===== src/rtl/logic_pkg.sv =====
// Shared opcodes, opcode width and output-buffer state encoding for the bitwise logic unit.
package logic_pkg;

  localparam int unsigned OPW = 3;

  localparam logic [OPW-1:0] OP_AND    = 3'd0;
  localparam logic [OPW-1:0] OP_OR     = 3'd1;
  localparam logic [OPW-1:0] OP_XOR    = 3'd2;
  localparam logic [OPW-1:0] OP_XNOR   = 3'd3;
  localparam logic [OPW-1:0] OP_NAND   = 3'd4;
  localparam logic [OPW-1:0] OP_NOR    = 3'd5;
  localparam logic [OPW-1:0] OP_NOT_A  = 3'd6;
  localparam logic [OPW-1:0] OP_PASS_B = 3'd7;

  typedef enum logic [1:0] {
    EMPTY = 2'd0,
    ONE   = 2'd1,
    FULL  = 2'd2
  } buf_state_t;

endpackage


===== src/rtl/logic_alu_comb.sv =====
// Combinational evaluator: one bitwise operation on two WIDTH-bit operands plus
// zero / all-ones flags derived from the final result.
module logic_alu_comb
  import logic_pkg::*;
#(
  parameter int unsigned WIDTH = 4
) (
  input  logic [OPW-1:0]   op,
  input  logic [WIDTH-1:0] a,
  input  logic [WIDTH-1:0] b,
  output logic [WIDTH-1:0] result,
  output logic             zero,
  output logic             ones
);

  always_comb begin
    result = '0;
    case (op)
      OP_AND:    result = a & b;
      OP_OR:     result = a | b;
      OP_XOR:    result = a ^ b;
      OP_XNOR:   result = ~(a ^ b);
      OP_NAND:   result = ~(a & b);
      OP_NOR:    result = ~(a | b);
      OP_NOT_A:  result = ~a;
      OP_PASS_B: result = b;
      default:   result = '0;
    endcase
  end

  // For WIDTH=1 these reduce to the inverse and the value of the single bit.
  assign zero = ~(|result);
  assign ones = &result;

endmodule


===== src/rtl/bitwise_logic_unit.sv =====
// Pipelined bitwise logic unit with a 2-entry (main + skid) valid/ready output buffer.
// Defining BITWISE_LOGIC_STATS_EN adds a saturating drain counter on op_count.
module bitwise_logic_unit
  import logic_pkg::*;
#(
  parameter int unsigned WIDTH = 4
) (
  input  logic             clk,
  input  logic             rst,
  input  logic             in_valid,
  output logic             in_ready,
  input  logic [OPW-1:0]   in_op,
  input  logic [WIDTH-1:0] in_a,
  input  logic [WIDTH-1:0] in_b,
  output logic             out_valid,
  input  logic             out_ready,
  output logic [WIDTH-1:0] out_result,
  output logic [OPW-1:0]   out_op,
  output logic             out_zero,
  output logic             out_ones
`ifdef BITWISE_LOGIC_STATS_EN
  ,
  output logic [15:0]      op_count
`endif
);

  localparam int unsigned CNTW = 16;

  buf_state_t       state;
  logic [WIDTH-1:0] alu_result;
  logic             alu_zero;
  logic             alu_ones;
  logic [WIDTH-1:0] m_result;
  logic [OPW-1:0]   m_op;
  logic             m_zero;
  logic             m_ones;
  logic             m_valid;
  logic [WIDTH-1:0] s_result;
  logic [OPW-1:0]   s_op;
  logic             s_zero;
  logic             s_ones;
  logic             accept;
  logic             drain;

  logic_alu_comb #(.WIDTH(WIDTH)) u_alu (
    .op    (in_op),
    .a     (in_a),
    .b     (in_b),
    .result(alu_result),
    .zero  (alu_zero),
    .ones  (alu_ones)
  );

  assign accept = in_valid & in_ready;
  assign drain  = m_valid & out_ready;

  // Buffer FSM; in_ready is decoded from the next state so it never depends on out_ready.
  always_ff @(posedge clk or posedge rst) begin
    if (rst) begin
      state    <= EMPTY;
      in_ready <= 1'b0;
      m_valid  <= 1'b0;
      m_result <= '0;
      m_op     <= '0;
      m_zero   <= 1'b0;
      m_ones   <= 1'b0;
      s_result <= '0;
      s_op     <= '0;
      s_zero   <= 1'b0;
      s_ones   <= 1'b0;
    end else begin
      case (state)
        EMPTY: begin
          in_ready <= 1'b1;
          if (accept) begin
            m_result <= alu_result;
            m_op     <= in_op;
            m_zero   <= alu_zero;
            m_ones   <= alu_ones;
            m_valid  <= 1'b1;
            state    <= ONE;
          end
        end
        ONE: begin
          in_ready <= 1'b1;
          if (accept && !drain) begin
            s_result <= alu_result;
            s_op     <= in_op;
            s_zero   <= alu_zero;
            s_ones   <= alu_ones;
            in_ready <= 1'b0;
            state    <= FULL;
          end else if (accept) begin
            m_result <= alu_result;
            m_op     <= in_op;
            m_zero   <= alu_zero;
            m_ones   <= alu_ones;
          end else if (drain) begin
            m_valid <= 1'b0;
            state   <= EMPTY;
          end
        end
        FULL: begin
          in_ready <= 1'b0;
          if (drain) begin
            m_result <= s_result;
            m_op     <= s_op;
            m_zero   <= s_zero;
            m_ones   <= s_ones;
            in_ready <= 1'b1;
            state    <= ONE;
          end
        end
        default: begin
          state    <= EMPTY;
          in_ready <= 1'b0;
          m_valid  <= 1'b0;
        end
      endcase
    end
  end

  assign out_valid  = m_valid;
  assign out_result = m_result;
  assign out_op     = m_op;
  assign out_zero   = m_zero;
  assign out_ones   = m_ones;

`ifdef BITWISE_LOGIC_STATS_EN
  logic [CNTW-1:0] drain_cnt;

  // Saturating count of delivered beats.
  always_ff @(posedge clk or posedge rst) begin
    if (rst) begin
      drain_cnt <= '0;
    end else if (drain && (drain_cnt != {CNTW{1'b1}})) begin
      drain_cnt <= drain_cnt + CNTW'(1);
    end
  end

  assign op_count = drain_cnt;
`endif

endmodule


===== config.mk =====
export PLATFORM = asap7
export DESIGN_NAME = bitwise_logic_unit
export DESIGN_NICKNAME = d
export VERILOG_FILES = /design/src/rtl/logic_pkg.sv /design/src/rtl/logic_alu_comb.sv /design/src/rtl/bitwise_logic_unit.sv
export SDC_FILE = /design/constraint.sdc
export NUM_CORES = 1
export LEC_CHECK = 0
export BUFFER_PORTS_ARGS = -buffer_cell BUFx2_ASAP7_75t_R
export CAP_MARGIN = 40
export CORE_ASPECT_RATIO = 1.2
export CORE_UTILIZATION = 35
export CORNER = TC
export DETAILED_ROUTE_END_ITERATION = 10
export HOLD_SLACK_MARGIN = 15.0
export PLACE_DENSITY = 0.54
export SLEW_MARGIN = 15
export SYNTH_ARGS = -nofsm -noshare
export SYNTH_HDL_FRONTEND = slang
export SYNTH_SLANG_ARGS = --single-unit

===== constraint.sdc =====
# times in ps, capacitances in fF
create_clock -name clk -period 410 [get_ports clk]
set_input_delay 0 -clock clk [delete_from_list [all_inputs] [get_ports clk]]
set_output_delay 0 -clock clk [all_outputs]
set_load 1 [all_outputs]

Word level (Yosys, flattened, before mapping)
Index checks and enable logic that the tools add are counted.
- register bits after elaboration: 22
- input bits: 15
- output and inout bits: 11
- logic and storage cells: 80
- bitwise logic cells: 11
- muxes and demuxes: 31
- reduce and logical (&&, ||, !) cells: 11
- eq/ne operators: 16
- operators by type and width (cell ; number):
    $pmux W4 S8 ; 1
    $not A4 Y4 ; 4
    $eq A3 B3 Y1 const B ; 4
    $mux W1 ; 12
    $mux W4 ; 3
    $pmux W1 S3 ; 4
    $pmux W4 S3 ; 1
    $mux W2 ; 5
    $ne A2 B2 Y1 const B ; 5
    $mux W3 ; 3
    $pmux W3 S3 ; 1
    $reduce_and A4 Y1 ; 2
    $eq A3 B2 Y1 const B ; 2
    $ne A3 B3 Y1 const B ; 2
    $pmux W2 S3 ; 1
    $reduce_and A5 Y1 ; 1
    $and A4 B4 Y4 ; 1
    $or A4 B4 Y4 ; 1
    $reduce_or A4 Y1 ; 1
    $xor A4 B4 Y4 ; 1
    $eq A3 B1 Y1 const B ; 1
    $logic_not A3 Y1 ; 1
    $reduce_and A3 Y1 ; 1
    $reduce_bool A3 Y1 ; 1
    other kinds (8) ; 10

Logic depth before layout (Yosys ltp)
Gate-level depths: netlist (run 1).
- depth after elaboration: 8
- mapped depth: 7
- mapped depth without buffers: 6

Cells and area by module
From an unflattened synthesis (run 1), not the netlist that was laid out.
- cell total of the unflattened synthesis: 200
- area, all modules: 24.378 µm²
- modules (own cells, without submodules) (module ; area each (µm²) ; cells an instance ; instances ; seq. area each (µm²)):
    bitwise_logic_unit ; 17.788 ; 132 ; 1 ; 8.340
    logic_alu_comb ; 6.590 ; 68 ; 1 ; 0.000

Least setup slack after synthesis (run 1)
No wires, ideal clock.
- path kind: flip-flop to flip-flop
- from: register state[1]
- to: register m_result[0] (netlist: out_result[0])
- path slack: 143.8 ps
- data required time: 390.9 ps
- arrival time: 247.2 ps
- period minus slack after synthesis: 266.2 ps
- buffers on the path: 1
- stages on the path, launching flop included: 8
- setup time: 19.1 ps
- path through: DFFASRHQNx1 INVx2 AND2x2 OA21x2 AOI21x1 BUFx3 AOI211x1 AO21x1
- longest elaborated chain between the ends: 3
- elaborated cells on any way between the ends: 8
- those cells by class: 4 x eq/ne; 1 x mux; 3 x reduce/logical
- ends and longest elaborated chain (item ; line ; RTL):
    start, declared ; bitwise_logic_unit.sv:29 ; buf_state_t state;
    start signal, assigned ; bitwise_logic_unit.sv:60 ; state <= EMPTY;
    start signal, assigned ; bitwise_logic_unit.sv:81 ; state <= ONE;
    start signal, assigned ; bitwise_logic_unit.sv:92 ; state <= FULL;
    $eq A2 B1 Y1 (tied with other cells) ; bitwise_logic_unit.sv:72 ; case (state)
    $ne A2 B2 Y1 (no line) / $reduce_bool A3 Y1 (equally long branches) ; - ;
    $reduce_and A3 Y1 (no line) ; - ;
    end signal, assigned ; bitwise_logic_unit.sv:76 ; m_result <= alu_result;
    end signal, assigned ; bitwise_logic_unit.sv:94 ; m_result <= alu_result;
    end signal, assigned ; bitwise_logic_unit.sv:106 ; m_result <= s_result;
    end, declared ; bitwise_logic_unit.sv:33 ; logic [WIDTH-1:0] m_result;
Several ways; a longest one is shown, not always the timed one.
A chain may end at the register's enable or synchronous reset.

Final worst setup path (run 1)
- from: register state[0]
- to: register m_zero (netlist: out_zero)
- longest elaborated chain between the ends: 3
- elaborated cells on any way between the ends: 8
- those cells by class: 4 x eq/ne; 1 x mux; 3 x reduce/logical
- ends and longest elaborated chain (item ; line ; RTL):
    $eq A2 B1 Y1 (tied with other cells) ; bitwise_logic_unit.sv:72 ;
    $ne A2 B2 Y1 (no line) / $reduce_bool A3 Y1 (equally long branches) ; - ;
    $reduce_and A3 Y1 (no line) ; - ;
    end signal, assigned ; bitwise_logic_unit.sv:78 ; m_zero <= alu_zero;
    end signal, assigned ; bitwise_logic_unit.sv:96 ; m_zero <= alu_zero;
    end signal, assigned ; bitwise_logic_unit.sv:108 ; m_zero <= s_zero;
    end, declared ; bitwise_logic_unit.sv:35 ; logic m_zero;
Several ways; a longest one is shown, not always the timed one.

==> summary.txt, run 1 <==
Logic synthesis
  – Synth area leaders: DFFASRHQNx1 (38%), AO21x1 (6.4%), NAND2x1 (5.6%), AOI21x1 (4.8%), OR3x1 (4.8%)
  – Sequential area share after synthesis: 37.98%
  – Yosys warns: 1
  – Yosys cell types: 28
  – Most frequent cell after synthesis: DFFASRHQNx1
  – Avg Synthesized Cell Area: 0.1323 um^2
  – Synth Register Bits: 22
  – Async SR Flop Fraction: 100.0%
  – Syn Inst Count: 166
  – Yosys top cell area share: between 30% and 40%
  – Post-synth top cells: DFFASRHQNx1 (22), INVx1 (19), AO21x1 (16), NAND2x1 (14), OR3x1 (12)
  – Mapped Area: 21.96 um^2
  – Area leader, netlist: DFFASRHQNx1
  – Top FF cell, synth: DFFASRHQNx1

CTS
  – Clk Latency, worst-skew pair: 48 ps
  – CTS clk-pin slew, worst paths: 36 ps
  – Clock Sink Count: 22
  – Root buf cell: BUFx2
  – CTS tree: built
  – Post-CTS Setup Repair Bufs: 0
  – TritonCTS Buffers: 3
  – # resized after CTS: 0
  – Clk buf depth: 2
  – Htree depth: 1
  – Hold Buf Count CTS: 13

Detailed routing
  – Total number of vias: 1668
  – Routed Antenna Nets: 0
  – Total wire length: 408 um
  – M4 wire length: between 30 and 40 um
  – Routed wire per std cell: 1.462 um
  – Vias per cell: between 5 and 6
  – Initial DRC Count: 18
  – WL M3: roughly 210 um
  – Top Metal Used: M5
  – Wl on M2: between 100 and 150 um
  – DRC: 0
  – Initial DRT Pass Iterations: 3

Floorplanning
  – Initial Util: 36.53%
  – I/O Pins: 26
  – Die height: 10.68 um
  – Core area: 60.11 um^2
  – Width of the die: 9.230 um
  – Site Rows: 31
  – Die area: 98.54 um^2

GRT
  – GRT Total Usage: 5.324%
  – Pin count of the biggest net entering global routing: 23
  – First-pass GRT wire length: 682 um
  – Vias in the first global route: 1589
  – GRT overflow: 0

STA
  – Worst hold slack: 16.95 ps
  – Setup ws final: 98.71 ps
  – RSZ-0062 raised after global routing: false
  – Final hold vios: 0
  – Setup TNS: 0 ps
  – Slew HR: 42.62%
  – Worst-margin pin slew: approximately 180 ps
  – Finish-stage setup viols: 0
  – Period utilization: 75.93%
  – Clock skew: 4.937 ps
  – Fmax: around 3200 MHz
  – Max-slew violation count: 0
  – Min cycle time layout: 311.3 ps

Critical path
  – Crit path largest cell delay: 104 ps
  – Crit path launch: state[0]
  – Buffers plus inverters on the worst setup path: 0
  – CP Data Required Time: roughly 440 ps
  – Worst reg2reg startpoint: state[0]
  – Reg2Reg Depth: 5
  – CP Launch Type: flop
  – Worst-path maximum fanout: 14
  – CP Capture Type: flop
  – Arr. time, crit path: 344 ps
  – WP depth: 5
  – CP Cell Sequence: AND2x2 -> OA21x2 -> AOI21x1 -> AO21x1 -> OA22x2
  – Crit-path slowest cell: DFFASRHQNx1
  – Delay-heaviest family, CP: compound AO/OA/AOI/OAI gates
  – Crit path kind: reg -> reg

Cells and area
  – Post-layout net count: 234
  – Ant. Diodes: 0
  – Multi-input gate area: roughly 11 um^2
  – Area growth syn-to-layout: 20.92%
  – Register Area: 8.340 um^2
  – Fraction of layout instances using a drive strength above 1: between 30 and 40%
  – Fillers: 323
  – Fin cells: about 280

Run status
  – Outcome: complete, no violations

Placement
  – RePlAce Congestion: roughly 0.51
  – Pre-CTS setup slack: 103.2 ps
  – Number of instances in the placed design: between 200 and 300
  – PortBufs: 25
  – Dpl hpwl: 315.8 um

Job
  – Max-Cap Viols: 0

Power and ir drop
  – VDD IR-drop max: ~0.0016 V
  – Power Dens Cells: around 12000 nW/um^2
  – Tot Pwr: about 0.3 mW
  – LEAKAGE: 16.50 nW

Worst hold path
  – Hold Path Depth: 4
  – Min-Delay Path Class: in -> reg
  – Hold_sp: in_op[1]
-- layer usage --
| metal | vias to the layer above | GRT usage (%) |
|---|---|---|
| M5 | 0 | 2.418 |
| M2 | 922 | 10.37 |
| M3 | 67 | 11.65 |
| M1 | 667 | - |
| M4 | 12 | 1.434 |
| M7 | - | 0 |
| M6 | 0 | 0 |
-- tightest hold or removal path: cells and delay by family --
kind / cells / cell delay (ps)
AO/OA/AOI/OAI: 2 / 49
buffers and inverters: 2 / 36
-- metrics by stage --
step / area, um^2 / utilization, %
after global placement: 25.38 / 42.23
after CTS: 26.55 / 44.17
after global routing: 26.55 / 44.17
final: 26.55 / 44.17
after detailed placement: 25.38 / 42.23
after floorplan: 22.88 / -
-- power breakdown --
group | switching [mW] | leakage (nW) | internal (mW) | total, mW
Sequential | 0.0221 | 3.91 | 0.107 | 0.129
Clock | 0.0179 | 0.205 | 0.00768 | 0.0256
Combinational | 0.0770 | 12.4 | 0.0748 | 0.152
Total | 0.117 | 16.5 | 0.189 | 0.307
-- kinds of logic (layout without fill, tap and decap cells) --
group	after synthesis	after routing	synth area share [%]
AOI/OAI and AO/OA	61	61	31.21
adders and majority gates	4	4	2.390
buffers and inverters	33	63	9.695
DFF	22	22	37.98
other	1	22	0.1992
and+or+nand+nor	45	45	18.53
-- state kept, by name, summed over array words and instances (netlist names) --
name and cells:
out_result 4, s_result 4, out_op 3, s_op 3, state 2, in_ready 1
out_ones 1, out_valid 1, out_zero 1, s_ones 1, s_zero 1
-- cells in the final DEF (no fill, tap or decap) --
cell type / instances
BUFx2: 41
DFFASRHQNx1: 22
TIEHIx1: 22
INVx1: 19
AO21x1: 16
NAND2x1: 14
OR3x1: 12
OA21x2: 10
AOI21x1: 9
OA211x2: 7
AND3x1: 6
AND2x2: 6
OAI21x1: 6
AO32x1: 5
MAJx2: 4
AOI211x1: 4
INVx2: 3
OR5x1: 2
AND5x1: 2
OA22x2: 2
OR4x1: 1
NOR2x1: 1
OR2x2: 1
AOI22x1: 1
AO221x1: 1
-- final timing paths --
| path | end | slack (ps) |
|---|---|---|
| max | out_zero | 99 |
| min | out_op[1] | 17 |
| max reg2reg | out_zero | 99 |
| min reg2reg | s_ones | 55 |
| max in group asynchronous | s_result[0] | 349 |
| min in group asynchronous | out_op[2] | 27 |
-- cell type report --
class | count | share of cell area (%)
inverter | 22 | 3.789
tap | 62 | 6.809
sequential | 22 | 31.41
clock buffer | 3 | 0.8237
tie | 22 | 3.624
timing repair buffer | 38 | 10.43
multi-input combinational | 110 | 43.11
No activity file was read; power rests on OpenSTA's default activity.
==> inputs of run 2 (changes only) <==
Clock period 410 ps to 315 ps, I/O delays scaled along.
==> summary.txt, run 2 (synthesis results as in run 1) <==
STA
  – Clock skew: ~4.9 ps
  – Min cycle time layout: between 200 and 300 ps
  – Slew HR: between 40% and 50%
  – Worst-margin pin slew: 183.5 ps
  – RSZ-0062 raised after global routing: false
  – Final hold vios: 0
  – Finish-stage setup viols: 0
  – Period utilization: 93.92%
  – Worst hold slack: 16.65 ps
  – Fmax: 3380 MHz
  – Setup TNS: 0 ps
  – Max-slew violation count: 0

Detailed routing
  – Vias per cell: 5.930
  – Total wire length: 425 um
  – Initial DRT Pass Iterations: 4
  – Routed wire per std cell: 1.491 um
  – DRC: 0
  – Routed Antenna Nets: 0
  – Initial DRC Count: 28
  – Total number of vias: 1690

Power and ir drop
  – Switching Fraction: 37.41%
  – Clock network power share: a little over a tenth
  – Psw: 0.1566 mW
  – Pint: 0.2620 mW
  – Combinational share of power: 49.6%
  – Tot Pwr: ~0.42 mW
  – Power Dens Cells: 15430 nW/um^2
  – LEAKAGE: between 15 and 20 nW
  – Reg power frac: 39.7%
  – VDD IR-drop max: 0.002459 V

CTS
  – # resized after CTS: 0
  – Clk Latency, worst-skew pair: 48 ps
  – Hold Buf Count CTS: 15
  – Clk buf depth: 2
  – Root buf cell: BUFx2
  – Clock Sink Count: 22
  – Htree depth: 1
  – Post-CTS Setup Repair Bufs: 0
  – CTS tree: built
  – TritonCTS Buffers: 3
  – CTS clk-pin slew, worst paths: approximately 37 ps

Floorplanning
  – Width of the die: 9.230 um
  – Die area: 98.54 um^2
  – Site Rows: 31
  – Initial Util: 36.53%
  – Core area: 60.11 um^2
  – Die height: between 10 and 15 um
  – I/O Pins: 26

Critical path
  – Arr. time, crit path: 330 ps
  – CP Cell Sequence: BUFx3 -> OR4x1 -> BUFx3 -> NAND2x1 -> OA21x2 -> BUFx2
  – R2R setup slack: 19 ps
  – CP Data Required Time: 349 ps
  – Buffers plus inverters on the worst setup path: 3
  – CP Launch Type: flop
  – Worst-path maximum fanout: 9
  – Crit path largest cell delay: between 90 and 100 ps
  – Cell mode on critical path: BUFx3
  – Crit-path slowest cell: DFFASRHQNx1
  – Delay-heaviest family, CP: flip-flops
  – CP Capture Type: flop
  – Crit path kind: reg -> reg

Placement
  – RePlAce Congestion: about 0.53
  – PortBufs: 25
  – Placed Area: 25.65 um^2
  – Dpl hpwl: 328.6 um

GRT
  – Vias in the first global route: 1665
  – GRT Total Usage: 5.569%
  – Pin count of the biggest net entering global routing: 23
  – GRT overflow: 0
  – First-pass GRT wire length: 710 um

Cells and area
  – Fraction of layout instances using a drive strength above 1: 35.87%
  – Ant. Diodes: 0
  – Most frequent cells in the layout: BUFx2 (43), DFFASRHQNx1 (22), TIEHIx1 (22), INVx1 (19), AO21x1 (16)
  – Commonest non-fill, non-tap cell in the layout: BUFx2
  – Area growth syn-to-layout: 23.58%
  – Post-layout net count: 239
  – Fin area: 27.13 um^2

Worst hold path
  – Min-Delay Path Class: in -> reg

Job
  – Max-Cap Viols: 0

Run status
  – Outcome: complete, no violations
run 2: final cells by class:
cell class                      count  area (um^2)
Timing Repair Buffer               43        3.178
Inverter                           22        1.006
Clock buffer                        4       0.3937
Tap cell                           62        1.808
Sequential cell                    22        8.340
Tie cell                           22       0.9623
Fill cell                         326        32.98
Multi-Input combinational cell    110        11.45
run 2: power by group through the flow:
stage                     Clock (mW)  Sequential [mW]  Combinational [mW]
final                         0.0449            0.166               0.208
after global routing          0.0483            0.169               0.220
after CTS                     0.0457            0.166               0.210
after detailed placement           0            0.170               0.203
after global placement             0            0.169               0.201
after floorplan                    0            0.164               0.165
run 2: worst min-delay path, stage by stage:
cell     delay [ps]
BUFx2            15
BUFx2            21
OA211x2          31
AO21x1           18
run 2: per-layer routing:
layer	wire length, um	track usage, %
M7	0	0
M6	0	0
M5	17	2.418
M4	27	1.229
M3	231	12.65
M2	148	10.64
run 2: path summary, 6_finish.rpt:
path,startpoint,to,cells after the start
max,state[0],s_op[1],6
min,in_op[1],out_op[1],4
max reg2reg,state[0],s_op[1],6
min reg2reg,s_ones,s_ones,1
max in group asynchronous,rst,s_result[3],4
min in group asynchronous,rst,out_valid,4
run 2: through the flow:
step	util, %	instances	worst slack, ps
floorplan	-	187	48.75
global placement	42.66	266	42.47
global route	45.14	285	8.159
detailed placement	42.66	266	37.88
finish	45.14	285	19.14
CTS	45.14	285	18.64
==> inputs of run 3 (changes only) <==
Settings changed: CORE_MARGIN set to 3.
==> summary.txt, run 3 (synthesis results as in run 1) <==
Run status
  – Outcome: complete, no violations

Critical path
  – Worst reg2reg startpoint: state[1]
  – Reg2Reg Depth: 7
  – Delay-heaviest family, CP: compound AO/OA/AOI/OAI gates
  – Worst-path maximum fanout: 10
  – Crit path largest cell delay: 83 ps
  – R2R setup slack: 25 ps
  – RR Endpoint: out_result[2]
  – CP Data Required Time: between 300 and 400 ps
  – Arr. time, crit path: 321 ps
  – Crit-path slowest cell: DFFASRHQNx1
  – CP Capture Type: flop
  – CP Cell Sequence: INVx2 -> AND2x2 -> OA21x2 -> AOI21x1 -> BUFx3 -> AOI211x1 -> AO21x1
  – CP Launch Type: flop
  – Buffers plus inverters on the worst setup path: 2
  – Crit path kind: reg -> reg

STA
  – Worst-margin pin slew: 183.3 ps
  – Setup TNS: 0 ps
  – Finish-stage setup viols: 0
  – Min cycle time layout: 289.9 ps
  – Setup ws final: 25.13 ps
  – Clock skew: ~3.7 ps
  – Final hold vios: 0
  – Period utilization: 92.02%
  – Slew HR: 42.73%
  – Max-slew violation count: 0
  – Worst hold slack: 17.36 ps
  – RSZ-0062 raised after global routing: false
  – Fmax: 3450 MHz

Power and ir drop
  – Power Dens Cells: 15230 nW/um^2
  – VDD IR-drop max: 0.002567 V
  – LEAKAGE: 16.92 nW
  – Tot Pwr: between 0.4 and 0.5 mW

Worst hold path
  – Hold Path End: state[0]
  – Min-Delay Path Class: in -> reg
  – Hold_sp: in_valid
  – Hold Path Depth: 5

Detailed routing
  – Initial DRT Pass Iterations: 4
  – Initial DRC Count: 99
  – Routed wire per std cell: 1.617 um
  – Routed Antenna Nets: 0
  – Vias per cell: 5.862
  – DRC: 0
  – Total number of vias: 1653
  – Total wire length: about 460 um

GRT
  – M3 Usage GRT: 5.723%
  – First-pass GRT wire length: slightly above 700 um
  – GRT Total Usage: 2.819%
  – M4 GRT Util: under 10%
  – Vias in the first global route: 1530
  – M2 GRT Util: 5.449%
  – Pin count of the biggest net entering global routing: 23
  – Busiest layer in global routing: M3
  – GRT overflow: 0

Placement
  – Number of instances in the placed design: 266
  – PortBufs: 25
  – Dpl hpwl: 365.9 um
  – Pre-CTS setup slack: 30.58 ps
  – RePlAce Congestion: 0.5198

Cells and area
  – Fin cells: 282
  – Most frequent cells in the layout: BUFx2 (41), DFFASRHQNx1 (22), TIEHIx1 (22), INVx1 (19), AO21x1 (16)
  – Post-layout net count: 237
  – Area growth syn-to-layout: 22.11%
  – Fillers: 333
  – Ant. Diodes: 0
  – Commonest non-fill, non-tap cell in the layout: BUFx2
  – Fraction of layout instances using a drive strength above 1: 35.00%

CTS
  – Clk Latency, worst-skew pair: 46 ps
  – Hold Buf Count CTS: 13
  – Root buf cell: BUFx2
  – # resized after CTS: 0
  – CTS tree: built
  – Clk buf depth: 2
  – Htree depth: 1
  – CTS clk-pin slew, worst paths: between 30 and 40 ps
  – TritonCTS Buffers: 3
  – Post-CTS Setup Repair Bufs: 0
  – Clock Sink Count: 22

Floorplanning
  – I/O Pins: 26
  – Site Rows: 31
  – Initial Util: 36.53%
  – Core area: 60.11 um^2
  – Die height: around 15 um
  – Die area: 194.2 um^2
  – Width of the die: 13.23 um

Job
  – Max-Cap Viols: 0
run 3: worst max-delay path by stage:
stage                  start            end  slack [ps]  cells past startpoint
floorplan           state[1]  out_result[0]          49                      7
global placement    state[1]  out_result[3]          37                      7
detailed placement  state[1]  out_result[3]          31                      7
CTS                 state[1]  out_result[2]          25                      7
global route        state[1]  out_result[2]          13                      7
finish              state[1]  out_result[2]          25                      7
run 3: layer usage:
metal | vias up | part of all wire, % | wire length, um
M2 | 905 | 37 | 169
M3 | 61 | 48 | 221
M4 | 14 | 10 | 46
M5 | 0 | 3.9 | 18
M1 | 673 | - | -
M7 | - | 0 | 0
M6 | 0 | 0 | 0
run 3: area by class of cell:
type                       count  area, um^2  area share [%]
tie                           22      0.9623           3.589
inverter                      22       1.006           3.752
tap                           62       1.808           6.743
sequential                    22       8.340           31.10
multi-input combinational    110       11.45           42.69
clock buffer                   3      0.2187          0.8157
timing repair buffer          41       3.033           11.31
run 3: through the flow:
| stage | cell area, um^2 | utilization [%] |
|---|---|---|
| floorplan | 22.88 | - |
| global placement | 25.65 | 42.66 |
| detailed placement | 25.65 | 42.66 |
| CTS | 26.81 | 44.60 |
| global route | 26.81 | 44.60 |
| finish | 26.81 | 44.60 |
run 3: where the power goes:
| group | switching [mW] | internal [mW] | total [mW] |
|---|---|---|---|
| logic | 0.107 | 0.104 | 0.211 |
| clock network | 0.0229 | 0.00999 | 0.0329 |
| registers | 0.0250 | 0.139 | 0.164 |
| total | 0.155 | 0.254 | 0.408 |
run 3: worst register-to-register path: cells and delay by family (launching register included):
kind	cells	stage delay, ps
AO/OA/AOI/OAI	4	90
flip-flops	1	83
AND/OR/NAND/NOR	1	40
buffers and inverters	2	63
